==> config.mk <==
export PLATFORM = ihp-sg13g2
export DESIGN_NAME = mem_seq_ctrl
export DESIGN_NICKNAME = d
export VERILOG_FILES = /design/src/rtl/mem_seq_ctrl.sv
export SDC_FILE = /design/constraint.sdc
export NUM_CORES = 1
export LEC_CHECK = 0
export CORE_MARGIN = 17
export CORE_UTILIZATION = 40
export DETAILED_ROUTE_END_ITERATION = 16
export DONT_BUFFER_PORTS = 1
export GPL_TIMING_DRIVEN = 0
export MAX_ROUTING_LAYER = Metal4
export SETUP_SLACK_MARGIN = 0.5
export SLEW_MARGIN = 20
export SYNTH_ARGS = -nofsm -noshare
export SYNTH_HDL_FRONTEND = slang
export SYNTH_SLANG_ARGS = --single-unit
==> constraint.sdc <==
create_clock -name clk -period 1.8 [get_ports clk]
set_input_delay 0.18 -clock clk [delete_from_list [all_inputs] [get_ports clk]]
set_output_delay 0.18 -clock clk [all_outputs]
set_load 0.03 [all_outputs]
==> src/rtl/mem_seq_ctrl.sv <==
// Memory-access sequencer: latches one CPU read/write, drives RAM strobes for WAIT_STATES+1 cycles, pulses done.
// Optional MEM_BOUNDS_CHECK_EN: out-of-range addresses skip the RAM access and complete with err=1.
module mem_seq_ctrl #(
    parameter int unsigned ADDR_W      = 9,
    parameter int unsigned DATA_W      = 32,
    parameter int unsigned MEM_DEPTH   = 512,
    parameter int unsigned WAIT_STATES = 2
) (
    input  logic              clk,
    input  logic              clr,
    input  logic              req,
    input  logic              we,
    input  logic [31:0]       addr,
    input  logic [DATA_W-1:0] wdata,
    input  logic [DATA_W-1:0] mem_dout,
    output logic [ADDR_W-1:0] mem_addr,
    output logic [DATA_W-1:0] mem_din,
    output logic              mem_read,
    output logic              mem_write,
    output logic [DATA_W-1:0] rdata,
    output logic              busy,
    output logic              done,
    output logic              err
);

    localparam int unsigned CNT_W = 4;

    localparam logic [1:0] S_IDLE     = 2'd0;
    localparam logic [1:0] S_SETUP    = 2'd1;
    localparam logic [1:0] S_ACCESS   = 2'd2;
    localparam logic [1:0] S_COMPLETE = 2'd3;

`ifdef MEM_BOUNDS_CHECK_EN
    localparam logic BOUNDS_EN = 1'b1;
`else
    localparam logic BOUNDS_EN = 1'b0;
`endif

    logic [1:0]        state, state_d;
    logic [CNT_W-1:0]  cnt, cnt_d;
    logic              we_q, we_d;
    logic              oob_q, oob_d;
    logic [ADDR_W-1:0] addr_d;
    logic [DATA_W-1:0] din_d;
    logic [DATA_W-1:0] rdata_d;
    logic              rd_d, wr_d, busy_d, done_d, err_d;
    logic              oob_c;

    // Full-width compare; constant-masked away when the bounds check is disabled
    assign oob_c = BOUNDS_EN && (addr >= 32'(MEM_DEPTH));

    // Next-state, datapath and registered-output next values
    always_comb begin
        state_d = state;
        cnt_d   = cnt;
        we_d    = we_q;
        oob_d   = oob_q;
        addr_d  = mem_addr;
        din_d   = mem_din;
        rdata_d = rdata;

        case (state)
            S_IDLE: begin
                if (req) begin
                    addr_d  = addr[ADDR_W-1:0];
                    if (we) begin
                        din_d = wdata;
                    end
                    we_d    = we;
                    oob_d   = oob_c;
                    state_d = S_SETUP;
                end
            end
            S_SETUP: begin
                if (oob_q) begin
                    state_d = S_COMPLETE;
                end else begin
                    state_d = S_ACCESS;
                    cnt_d   = CNT_W'(WAIT_STATES);
                end
            end
            S_ACCESS: begin
                if (cnt == '0) begin
                    state_d = S_COMPLETE;
                    if (!we_q) begin
                        rdata_d = mem_dout;
                    end
                end else begin
                    cnt_d = cnt - CNT_W'(1);
                end
            end
            S_COMPLETE: begin
                state_d = S_IDLE;
            end
            default: begin
                state_d = S_IDLE;
            end
        endcase

        rd_d   = (state_d == S_ACCESS) && !we_d;
        wr_d   = (state_d == S_ACCESS) && we_d;
        busy_d = (state_d != S_IDLE);
        done_d = (state_d == S_COMPLETE);
        err_d  = done_d && oob_d;
    end

    // State and output registers; clr drops strobes immediately
    always_ff @(posedge clk or negedge clr) begin
        if (!clr) begin
            state     <= S_IDLE;
            cnt       <= '0;
            we_q      <= 1'b0;
            oob_q     <= 1'b0;
            mem_addr  <= '0;
            mem_din   <= '0;
            rdata     <= '0;
            mem_read  <= 1'b0;
            mem_write <= 1'b0;
            busy      <= 1'b0;
            done      <= 1'b0;
            err       <= 1'b0;
        end else begin
            state     <= state_d;
            cnt       <= cnt_d;
            we_q      <= we_d;
            oob_q     <= oob_d;
            mem_addr  <= addr_d;
            mem_din   <= din_d;
            rdata     <= rdata_d;
            mem_read  <= rd_d;
            mem_write <= wr_d;
            busy      <= busy_d;
            done      <= done_d;
            err       <= err_d;
        end
    end

endmodule

# Word level (Yosys, flattened, before mapping)
# Cells that the tools add are included.
classes:
  addsub: 1
  eq_ne: 7
  muxes: 11
  bitwise_logic: 1
  reduce_logical: 12
op_table:
  columns: ["op", "n"]
  rows:
  - ["3-bit AND reduction", 3]
  - ["2-bit == test, second input constant", 4]
  - ["4-bit 2-to-1 mux", 2]
  - ["2-bit one-hot mux with 4 select lines", 1]
  - ["4-bit one-hot mux with 2 select lines", 1]
  - ["1-bit 2-to-1 mux", 5]
  - ["4-bit zero test", 1]
  - ["2-bit 2-to-1 mux", 2]
  - ["2-bit inequality test, second input constant", 2]
  - ["2-bit nonzero test", 2]
  - ["4-bit by 1-bit subtractor with 4-bit output, second input constant", 1]
  - ["1-bit logical AND", 3]
  - ["2-bit by 1-bit == test with 1-bit output, second input constant", 1]
  - ["2-bit zero test", 1]
  - ["2-bit AND reduction", 1]
  - ["1-bit zero test", 1]
  - ["1-bit inverter", 1]
totals:
  reg_bits: 86
  in_bits: 100
  output_inout_bits: 78
  word_cells: 44

# Depth between registers and ports, before layout
# Gate-level depths: netlist of run 1.
logic_depth:
  depth_word: 5
  ltp_mapped: 6
  mapped_depth_nobuf: 3

# Worst setup path before layout of run 1
# OpenSTA, ideal clock, no wires.
synth_path:
  path_type: "flip-flop to flip-flop"
  startpoint: "register state[0]"
  endpoint: "register rdata[0]"
  setup_time_ns: 0.119
  arrival_time_ns: 0.903
  required_ns: 1.681
  slack_ns: 0.777
  path_stages_with_launch: 6
  path_buffers: 2
  period_less_slack_ns: 1.023
  path_cell_list: "dfrbpq_1 nand2b_2 or4_1 buf_8 buf_16 mux2_1"
synth_between:
  elab_chain_cells: 2
synth_lines:
  columns: ["element", "line_no", "rtl"]
  rows:
  - ["start, declared", "39", "logic [1:0] state, state_d;"]
  - ["start signal, assigned", "123", "state <= state_d;"]
  - ["2-bit == test", "62", "case (state)"]
  - ["3-bit AND reduction (no line)", null, null]
  - ["end signal, assigned", "129", "rdata <= rdata_d;"]
  - ["end, declared", "20", "output logic [DATA_W-1:0] rdata,"]
# Every way passes these cells.
# A chain may end at the register's enable or synchronous reset.

# Worst setup path in the final report of run 1
layout_path:
  startpoint: "register state[0]"
  endpoint: "register rdata[15]"
# Same word-level chain as after synthesis.

==> out/qor.txt, run 1 <==
CRITICAL PATH
------------------------------------------------------------------------------
Critical-path maximum fanout ....................................            8
Critical path data arrival time .................................      1.43 ns
End of the critical path ........................................    rdata[15]
Start point of the critical path ................................     state[0]
CP Launch Type ..................................................     register
Endpoint type of the worst setup path ...........................     register
Reg2Reg Setup Slack .............................................      0.58 ns
Required time at the worst-slack endpoint .......................      2.01 ns
Start-to-end type of the worst setup path .......................      reg2reg
Depth of the worst register-to-register path ....................            7
Startpoint of the most critical register-to-register path .......     state[0]
Reg-to-reg endpoint .............................................    rdata[15]

DIE
------------------------------------------------------------------------------
DIE AREA ........................................................   25200 um^2
Die Wd ..........................................................       159 um
Tap cell count ..................................................            0
Core Area .......................................................   15000 um^2
Vertical die dimension ..........................................       159 um
Total I/O pin count .............................................          178
Initial cell density of the core ................................        0.414
Row Count .......................................................           32

DRT
------------------------------------------------------------------------------
Post-detailed-route wirelength per cell .........................      38.7 um
DR DRC count ....................................................            0
Detail-routed via count per cell ................................         6.24
First-pass iteration count of the detailed router ...............            4
Via total after detailed routing ................................         2139
DRC marker count from the first detailed-route iteration ........           60
Total length of routed wires ....................................     13300 um
Detail Route Antenna Nets .......................................            0

CTS
------------------------------------------------------------------------------
TritonCTS clock tree ............................................        built
Insertion delay of the later-clocked pin in the worst-skew pair .      0.33 ns
CTS root buffer ................................................. sg13g2_buf_4
CTS sink cnt ....................................................           86
Number of buffers inserted during clock tree synthesis ..........           17
Longest Clk Path Bufs ...........................................            2
Clock transition at the registers of the reported paths .........      0.04 ns
H-tree lvl count ................................................            4

GLOBAL ROUTING
------------------------------------------------------------------------------
GRT Total Usage .................................................       0.0970
Overall overflow remaining after global route ...................            0
Largest net degree at the start of global routing ...............           46
Wire length of the first global-routing pass ....................     19200 um
Number of global-route vias before repair .......................         2312
Antenna violations before repair ................................            0

STA
------------------------------------------------------------------------------
Setup-failing EPs final .........................................            0
Number of hold-slack violations in the final timing report ......            0
Worst clock skew ................................................   0.00461 ns
Total Neg Setup Slack ...........................................         0 ns
Number of max-fanout violations in the final report .............            2
Post-route clock period utilization .............................        0.677
Slew Viols, Final ...............................................            0
Final worst-path setup slack ....................................     0.581 ns
Time the worst path needs with I/O delays and setup .............      1.22 ns
Measured slew at the worst slew-check pin .......................     0.231 ns
RSZ-0062 raised after global routing ............................         true
Highest Clock Rate ..............................................      820 MHz
Worst slew slack as a fraction of its limit .....................        0.908

FINAL LAYOUT
------------------------------------------------------------------------------
Fin nets ........................................................          435
Proportion of layout cells with a drive suffix above 1 ..........        0.131
ANT cells .......................................................            0
Area growth from synthesis to layout ............................        32.1%

PLACE
------------------------------------------------------------------------------
PortBufs ........................................................            0
Worst slack after detailed placement ............................     0.346 ns
Dpl hpwl ........................................................      8300 um
Routability congestion estimate .................................        0.729

YOSYS
------------------------------------------------------------------------------
Instance count of the mapped netlist ............................          216
Cell variety after synth ........................................           28
Synthesized area ................................................    6220 um^2
Top area cells in the synthesized netlist ....................... sg13g2_dfrbpq_1 (68%), sg13g2_mux2_1 (21%), sg13g2_buf_16 (2.2%)
Total of warnings raised by yosys ...............................            1
Syn_nets ........................................................          316
Area share of the largest cell type after synthesis .............        0.677
Sequential area share after synthesis ...........................        0.677
Most area-hungry cell type in the Yosys netlist ................. sg13g2_dfrbpq_1
Number of synthesized register bits .............................           86
Mean cell area of the mapped netlist ............................    28.8 um^2

STATUS
------------------------------------------------------------------------------
Violated checks ................................................. fanout limit
Outcome ......................................................... finished with violations

PWR
------------------------------------------------------------------------------
Total power divided by cell area ................................  915 nW/um^2
VDD IR-drop max .................................................     15900 uV
LEAKAGE .........................................................       514 nW

HOLD PATH
------------------------------------------------------------------------------
Worst Hold Class ................................................     in2async

RUN
------------------------------------------------------------------------------
Max-capacitance violation count .................................            0

## cells by family after synthesis
logic type             Yosys count  synth area share
multiplexers                    73             0.213
flip-flops                      86             0.677
AND/OR/NAND/NOR                 30            0.0455
buffers and inverters           13            0.0417
AO/OA/AOI/OAI                   14            0.0222
## cell usage after synthesis, drive strengths merged
cell type,count
dfrbpq,86
mux2,73
buf,10
o21ai,7
nand2,6
nand3,5
a21oi,4
nand2b,4
inv,3
nor2,3
nor2b,3
or2,3
nor3,2
a21o,1
a221oi,1
a22oi,1
and2,1
and4,1
or3,1
or4,1
## cell type report
cell class	instances	area [um^2]
Clock inverter	10	54.4
Sequential cell	86	4210
Timing Repair Buffer	100	1530
Fill cell	716	6820
Inverter	3	16.3
Clock buffer	17	392
Buffer	10	258
Multi-Input combinational cell	117	1750
## layer usage
metal / up-vias / track usage / wire (um) / part of all wire
Metal1: 1080 / - / - / -
Metal2: 1045 / 0.162 / 6730 / 0.51
Metal3: 14 / 0.121 / 6480 / 0.49
Metal4: 0 / 0 / 63 / 0.0047
Metal5: - / - / 0 / 0
## cells in the final DEF, fill, tap and decap left out, types with 3 or more instances in the layout
cell type and n:
sg13g2_inv_1 13, sg13g2_nand2b_1 3, sg13g2_buf_4 8, sg13g2_dlygate4sd3_1 77, sg13g2_o21ai_1 7, sg13g2_buf_1 11
sg13g2_buf_16 4, sg13g2_mux2_1 71, sg13g2_buf_2 6, sg13g2_nand2_1 6, sg13g2_a21oi_1 4, sg13g2_nand3_1 5
sg13g2_buf_8 21, sg13g2_nor2b_1 3, sg13g2_dfrbpq_1 86
## registers in the layout, summed over array words and instances (netlist names), 2 cells and up
register	count
mem_addr	9
cnt	4
mem_din	32
state	2
rdata	32
## power by group
part	switching, mW	total [mW]	internal (mW)
Combinational	0.406	1.27	0.865
Sequential	1.22	5.06	3.84
Clock	0.506	1.19	0.687
## stage by stage
step,std cells,utilization,power [mW],cell area [um^2],hold WS [ns]
CTS,330,0.533,7.48,8020,0.00413
finish,343,0.546,7.52,8220,0.0714
detailed placement,225,0.418,6.15,6290,0.260
global placement,216,0.414,6.11,6220,0.262
global route,343,0.546,7.82,8220,0.0529
floorplan,216,-,5.80,6220,0.252
## critical path, cell delays in order, from the launching register on
cell	delay, ns
sg13g2_dfrbpq_1	0.20
sg13g2_buf_2	0.12
sg13g2_nand2b_2	0.12
sg13g2_or4_1	0.22
sg13g2_buf_8	0.11
sg13g2_buf_16	0.08
sg13g2_buf_4	0.10
sg13g2_mux2_1	0.15
## what timing repair did
item	4_1_cts	5_1_grt
hold endpoints to repair	112	42
pin swaps	0	3
resized for setup	9	10
endpoints found under the setup margin	47	53
setup buffers	1	6
hold buffers	77	1
## worst min path at each step
stage / start / end / slack (ns) / cells past startpoint
finish: clr / rdata[3] / 0.07 / 1
detailed placement: req / oob_q / 0.26 / 1
global route: clr / cnt[0] / 0.05 / 1
floorplan: req / oob_q / 0.25 / 1
global placement: req / oob_q / 0.26 / 1
CTS: clr / cnt[0] / 0.004 / 0
No activity file was read; power rests on OpenSTA's default activity.
==> run 2: changes to the inputs <==
ABC_AREA = 1   (was unset)
clock period = 1.2 ns   (was 1.8 ns; I/O delays follow)
==> run 2 against run 1 <==
Compared with the run above:
- the run ends with hold timing, fanout limit unresolved
- utilization is 10 points higher
- global-route usage is 1.1 points higher
- via count is 35% higher
- largest power group unchanged
==> out/qor.txt, run 2 <==
PWR
--------------------------------------------------------------------------------
LEAKAGE ...........................................................       447 nW   was 514 nW
Total power divided by cell area .................................. 1230 nW/um^2   was 915 nW/um^2
Total power .......................................................      12.1 mW   was 7.52 mW
VDD IR-drop max ...................................................     21700 uV   was 15900 uV

GLOBAL ROUTING
--------------------------------------------------------------------------------
Antenna violations before repair ..................................            0   unchanged
Overall overflow remaining after global route .....................            0   unchanged
Wire length of the first global-routing pass ......................     22200 um   was 19200 um
Number of global-route vias before repair .........................         2954   was 2312
Largest net degree at the start of global routing .................           87   was 46
GRT Total Usage ...................................................        0.108   was 0.0970

CRITICAL PATH
--------------------------------------------------------------------------------
Endpoint type of the worst setup path .............................     register   unchanged
Critical-path maximum fanout ......................................            8   unchanged
Start-to-end type of the worst setup path .........................      reg2reg   unchanged
Critical path data arrival time ...................................      1.33 ns   was 1.43 ns
Reg-to-reg endpoint ...............................................    rdata[20]   was rdata[15]
Cell mode on critical path ........................................ sg13g2_buf_16
Slowest Stage Delay on Critical Path ..............................      0.18 ns   was 0.22 ns
Depth of the worst register-to-register path ......................           11   was 7
Max stage delay cell, worst path .................................. sg13g2_dfrbpq_1   was sg13g2_or4_1
Reg2Reg Setup Slack ...............................................      0.08 ns   was 0.58 ns
Required time at the worst-slack endpoint .........................      1.41 ns   was 2.01 ns
CP cell instances ................................................. inv_2 > nor2_2 > nand2b_1 > nor2_2 > nand2b_1 > buf_8 > buf_16 > buf_16 > buf_16 > nand2_1 > o21ai_1   was buf_2 > nand2b_2 > or4_1 > buf_8 > buf_16 > buf_4 > mux2_1
CP Launch Type ....................................................     register   unchanged
Startpoint of the most critical register-to-register path .........     state[1]   was state[0]

CTS
--------------------------------------------------------------------------------
CTS sink cnt ......................................................           86   unchanged
CTS root buffer ................................................... sg13g2_buf_4   unchanged
Longest Clk Path Bufs .............................................            2   unchanged
H-tree lvl count ..................................................            4   unchanged
Clock transition at the registers of the reported paths ...........      0.03 ns   was 0.04 ns
TritonCTS clock tree ..............................................        built   unchanged
Insertion delay of the later-clocked pin in the worst-skew pair ...      0.33 ns   about the same
CTS hold repair buffers ...........................................           73   was 77
Number of buffers inserted during clock tree synthesis ............           17   unchanged

STATUS
--------------------------------------------------------------------------------
Violated checks ................................................... hold timing, fanout limit   was fanout limit
Outcome ........................................................... finished with violations   unchanged

DIE
--------------------------------------------------------------------------------
Initial cell density of the core ..................................        0.418   was 0.414
Total I/O pin count ...............................................          178   unchanged
Vertical die dimension ............................................       160 um   was 159 um
Core Area .........................................................   15200 um^2   was 15000 um^2
Die Wd ............................................................       160 um   was 159 um
DIE AREA ..........................................................   25600 um^2   was 25200 um^2
Row Count .........................................................           32   unchanged
Tap cell count ....................................................            0   unchanged

YOSYS
--------------------------------------------------------------------------------
Area share of the largest cell type after synthesis ...............        0.665   was 0.677
Syn_nets ..........................................................          447   was 316
Instance count of the mapped netlist ..............................          347   was 216
Synthesized area ..................................................    6340 um^2   was 6220 um^2
Primary FF master, synth .......................................... sg13g2_dfrbpq_1   unchanged
Top area cells in the synthesized netlist ......................... sg13g2_dfrbpq_1 (66%), sg13g2_o21ai_1 (9.2%), sg13g2_nand2_1 (9.0%)   was sg13g2_dfrbpq_1 (68%), sg13g2_mux2_1 (21%), sg13g2_buf_16 (2.2%)
Number of synthesized register bits ...............................           86   unchanged
Cell variety after synth ..........................................           17   was 28
Total of warnings raised by yosys .................................            1   unchanged
Most area-hungry cell type in the Yosys netlist ................... sg13g2_dfrbpq_1   unchanged
Post-synth top cells .............................................. sg13g2_dfrbpq_1 (86), sg13g2_nand2_1 (79), sg13g2_inv_1 (70), sg13g2_o21ai_1 (64), sg13g2_buf_4 (13)   was sg13g2_dfrbpq_1 (86), sg13g2_mux2_1 (71), sg13g2_o21ai_1 (7), sg13g2_nand2_1 (6), sg13g2_nand3_1 (5)
Sequential area share after synthesis .............................        0.665   was 0.677
Mean cell area of the mapped netlist ..............................    18.3 um^2   was 28.8 um^2
Library cell with the highest instance count after synthesis ...... sg13g2_dfrbpq_1   unchanged

PLACE
--------------------------------------------------------------------------------
Dpl hpwl ..........................................................      9190 um   was 8300 um
Worst slack after detailed placement ..............................    -0.237 ns   was 0.346 ns
Routability congestion estimate ...................................        0.676   was 0.729
PortBufs ..........................................................            0   unchanged
Placed Cells incl. Taps ...........................................          362   was 225

DRT
--------------------------------------------------------------------------------
DR DRC count ......................................................            0   unchanged
WL Metal3 .........................................................      5590 um   was 6480 um
Detail-routed via count per cell ..................................         5.71   was 6.24
Via total after detailed routing ..................................         2878   was 2139
Highest routing layer actually used ...............................       Metal4   unchanged
First-pass iteration count of the detailed router .................            4   unchanged
Total length of routed wires ......................................     15200 um   was 13300 um
DRC marker count from the first detailed-route iteration ..........          143   was 60
Post-detailed-route wirelength per cell ...........................      30.1 um   was 38.7 um
Metal2 wire length ................................................      9000 um   was 6730 um
Wire length on Metal4 .............................................       568 um   was 63 um
Detail Route Antenna Nets .........................................            0   unchanged

STA
--------------------------------------------------------------------------------
Highest Clock Rate ................................................      893 MHz   was 820 MHz
Time the worst path needs with I/O delays and setup ...............      1.12 ns   was 1.22 ns
Post-route clock period utilization ...............................        0.933   was 0.677
Worst slew slack as a fraction of its limit .......................        0.925   was 0.908
Slew Viols, Final .................................................            0   unchanged
Number of max-fanout violations in the final report ...............            1   was 2
Worst hold slack after final layout ...............................    -0.108 ns   was 0.0714 ns
RSZ-0062 raised after global routing ..............................         true   unchanged
Final worst-path setup slack ......................................    0.0807 ns   was 0.581 ns
Measured slew at the worst slew-check pin .........................     0.188 ns   was 0.231 ns
Number of hold-slack violations in the final timing report ........           86   was 0
Worst clock skew ..................................................   0.00361 ns   was 0.00461 ns
Setup-failing EPs final ...........................................            0   unchanged

FINAL LAYOUT
--------------------------------------------------------------------------------
Area growth from synthesis to layout ..............................        55.2%   was 32.1%
Final standard cell count with taps included and fillers excluded .          504   was 343
Fin nets ..........................................................          596   was 435
ANT cells .........................................................            0   unchanged
Leading cell type in the layout, fill and taps excluded ........... sg13g2_dfrbpq_2   was sg13g2_dfrbpq_1
Commonest cells after routing, fill and taps aside ................ sg13g2_dfrbpq_2 (80), sg13g2_inv_1 (78), sg13g2_dlygate4sd3_1 (73)   was sg13g2_dfrbpq_1 (86), sg13g2_dlygate4sd3_1 (77), sg13g2_mux2_1 (71)
Proportion of layout cells with a drive suffix above 1 ............        0.371   was 0.131
Fillers ...........................................................          657   was 716
Largest registers ................................................. mem_din (32), rdata (32), mem_addr (9)   unchanged

RUN
--------------------------------------------------------------------------------
Max-capacitance violation count ...................................            0   unchanged

HOLD PATH
--------------------------------------------------------------------------------
Worst Hold Class ..................................................     in2async   unchanged

-- run 2: changes by cell type after synthesis, moves of 3 or more --
| cell | previous run | this run |
|---|---|---|
| sg13g2_buf_16 | 3 | 0 |
| sg13g2_buf_4 | 3 | 13 |
| sg13g2_inv_1 | 3 | 70 |
| sg13g2_mux2_1 | 71 | 9 |
| sg13g2_nand2_1 | 6 | 79 |
| sg13g2_o21ai_1 | 7 | 64 |
-- run 2: worst max path at each step --
stage / from / end / slack, ns
2_1_floorplan: state[1] / rdata[0] / 0.34
3_3_place_gp: state[0] / mem_din[21] / 0.18
3_5_place_dp: state[0] / mem_din[15] / -0.24
4_1_cts: state[1] / rdata[1] / 0.13
5_1_grt: state[1] / err / -0.006
6_report: state[1] / rdata[20] / 0.08
-- run 2: logic make-up after synthesis --
family,count (synthesis),synth area share
simple gates,99,0.120
compound gates,66,0.0944
flops,86,0.665
buf+inv,86,0.0933
mux,9,0.0258
xor+xnor,1,0.00229
-- run 2: timing repair --
action                                  in CTS  in global routing
setup buffers                               31                 11
endpoints found under the setup margin     163                163
pin swaps                                   10                 15
gates resized for setup                    152                 68
endpoints found under the hold margin      159                 67
-- run 2: metal layers --
metal   up-vias  global-route usage
Metal1     1446                   -
Metal2     1354               0.220
Metal3       78               0.103
Metal4        0            0.000708
Metal5        -                   -
-- run 2: power breakdown --
group / total, mW / switching [mW] / internal [mW]
logic: 2.58 / 1.00 / 1.58
registers: 7.76 / 1.80 / 5.96
clock network: 1.78 / 0.750 / 1.03
-- run 2: layout make-up --
class | count | area (um^2) | share of cell area
Clock buffer | 17 | 392 | 0.0398
Clock inverter | 10 | 54.4 | 0.00553
Sequential cell | 86 | 4360 | 0.443
Timing Repair Buffer | 130 | 2380 | 0.242
Buffer | 15 | 579 | 0.0588
Multi-Input combinational cell | 175 | 1680 | 0.171
Inverter | 71 | 392 | 0.0398
-- run 2: critical path: cells and delay by family, from the launching register on --
family	cells	cell delay, ns
AND/OR/NAND/NOR	5	0.35
buffers and inverters	5	0.37
AO/OA/AOI/OAI	1	0.07
flip-flops	1	0.18
-- run 2: through the flow --
step / area, um^2 / utilization / TNS, ns
floorplan: 6370 / - / 0
global placement: 6370 / 0.420 / 0
detailed placement: 6480 / 0.427 / -8.20
CTS: 9080 / 0.599 / 0
global route: 9840 / 0.649 / -0.00551
finish: 9840 / 0.649 / 0
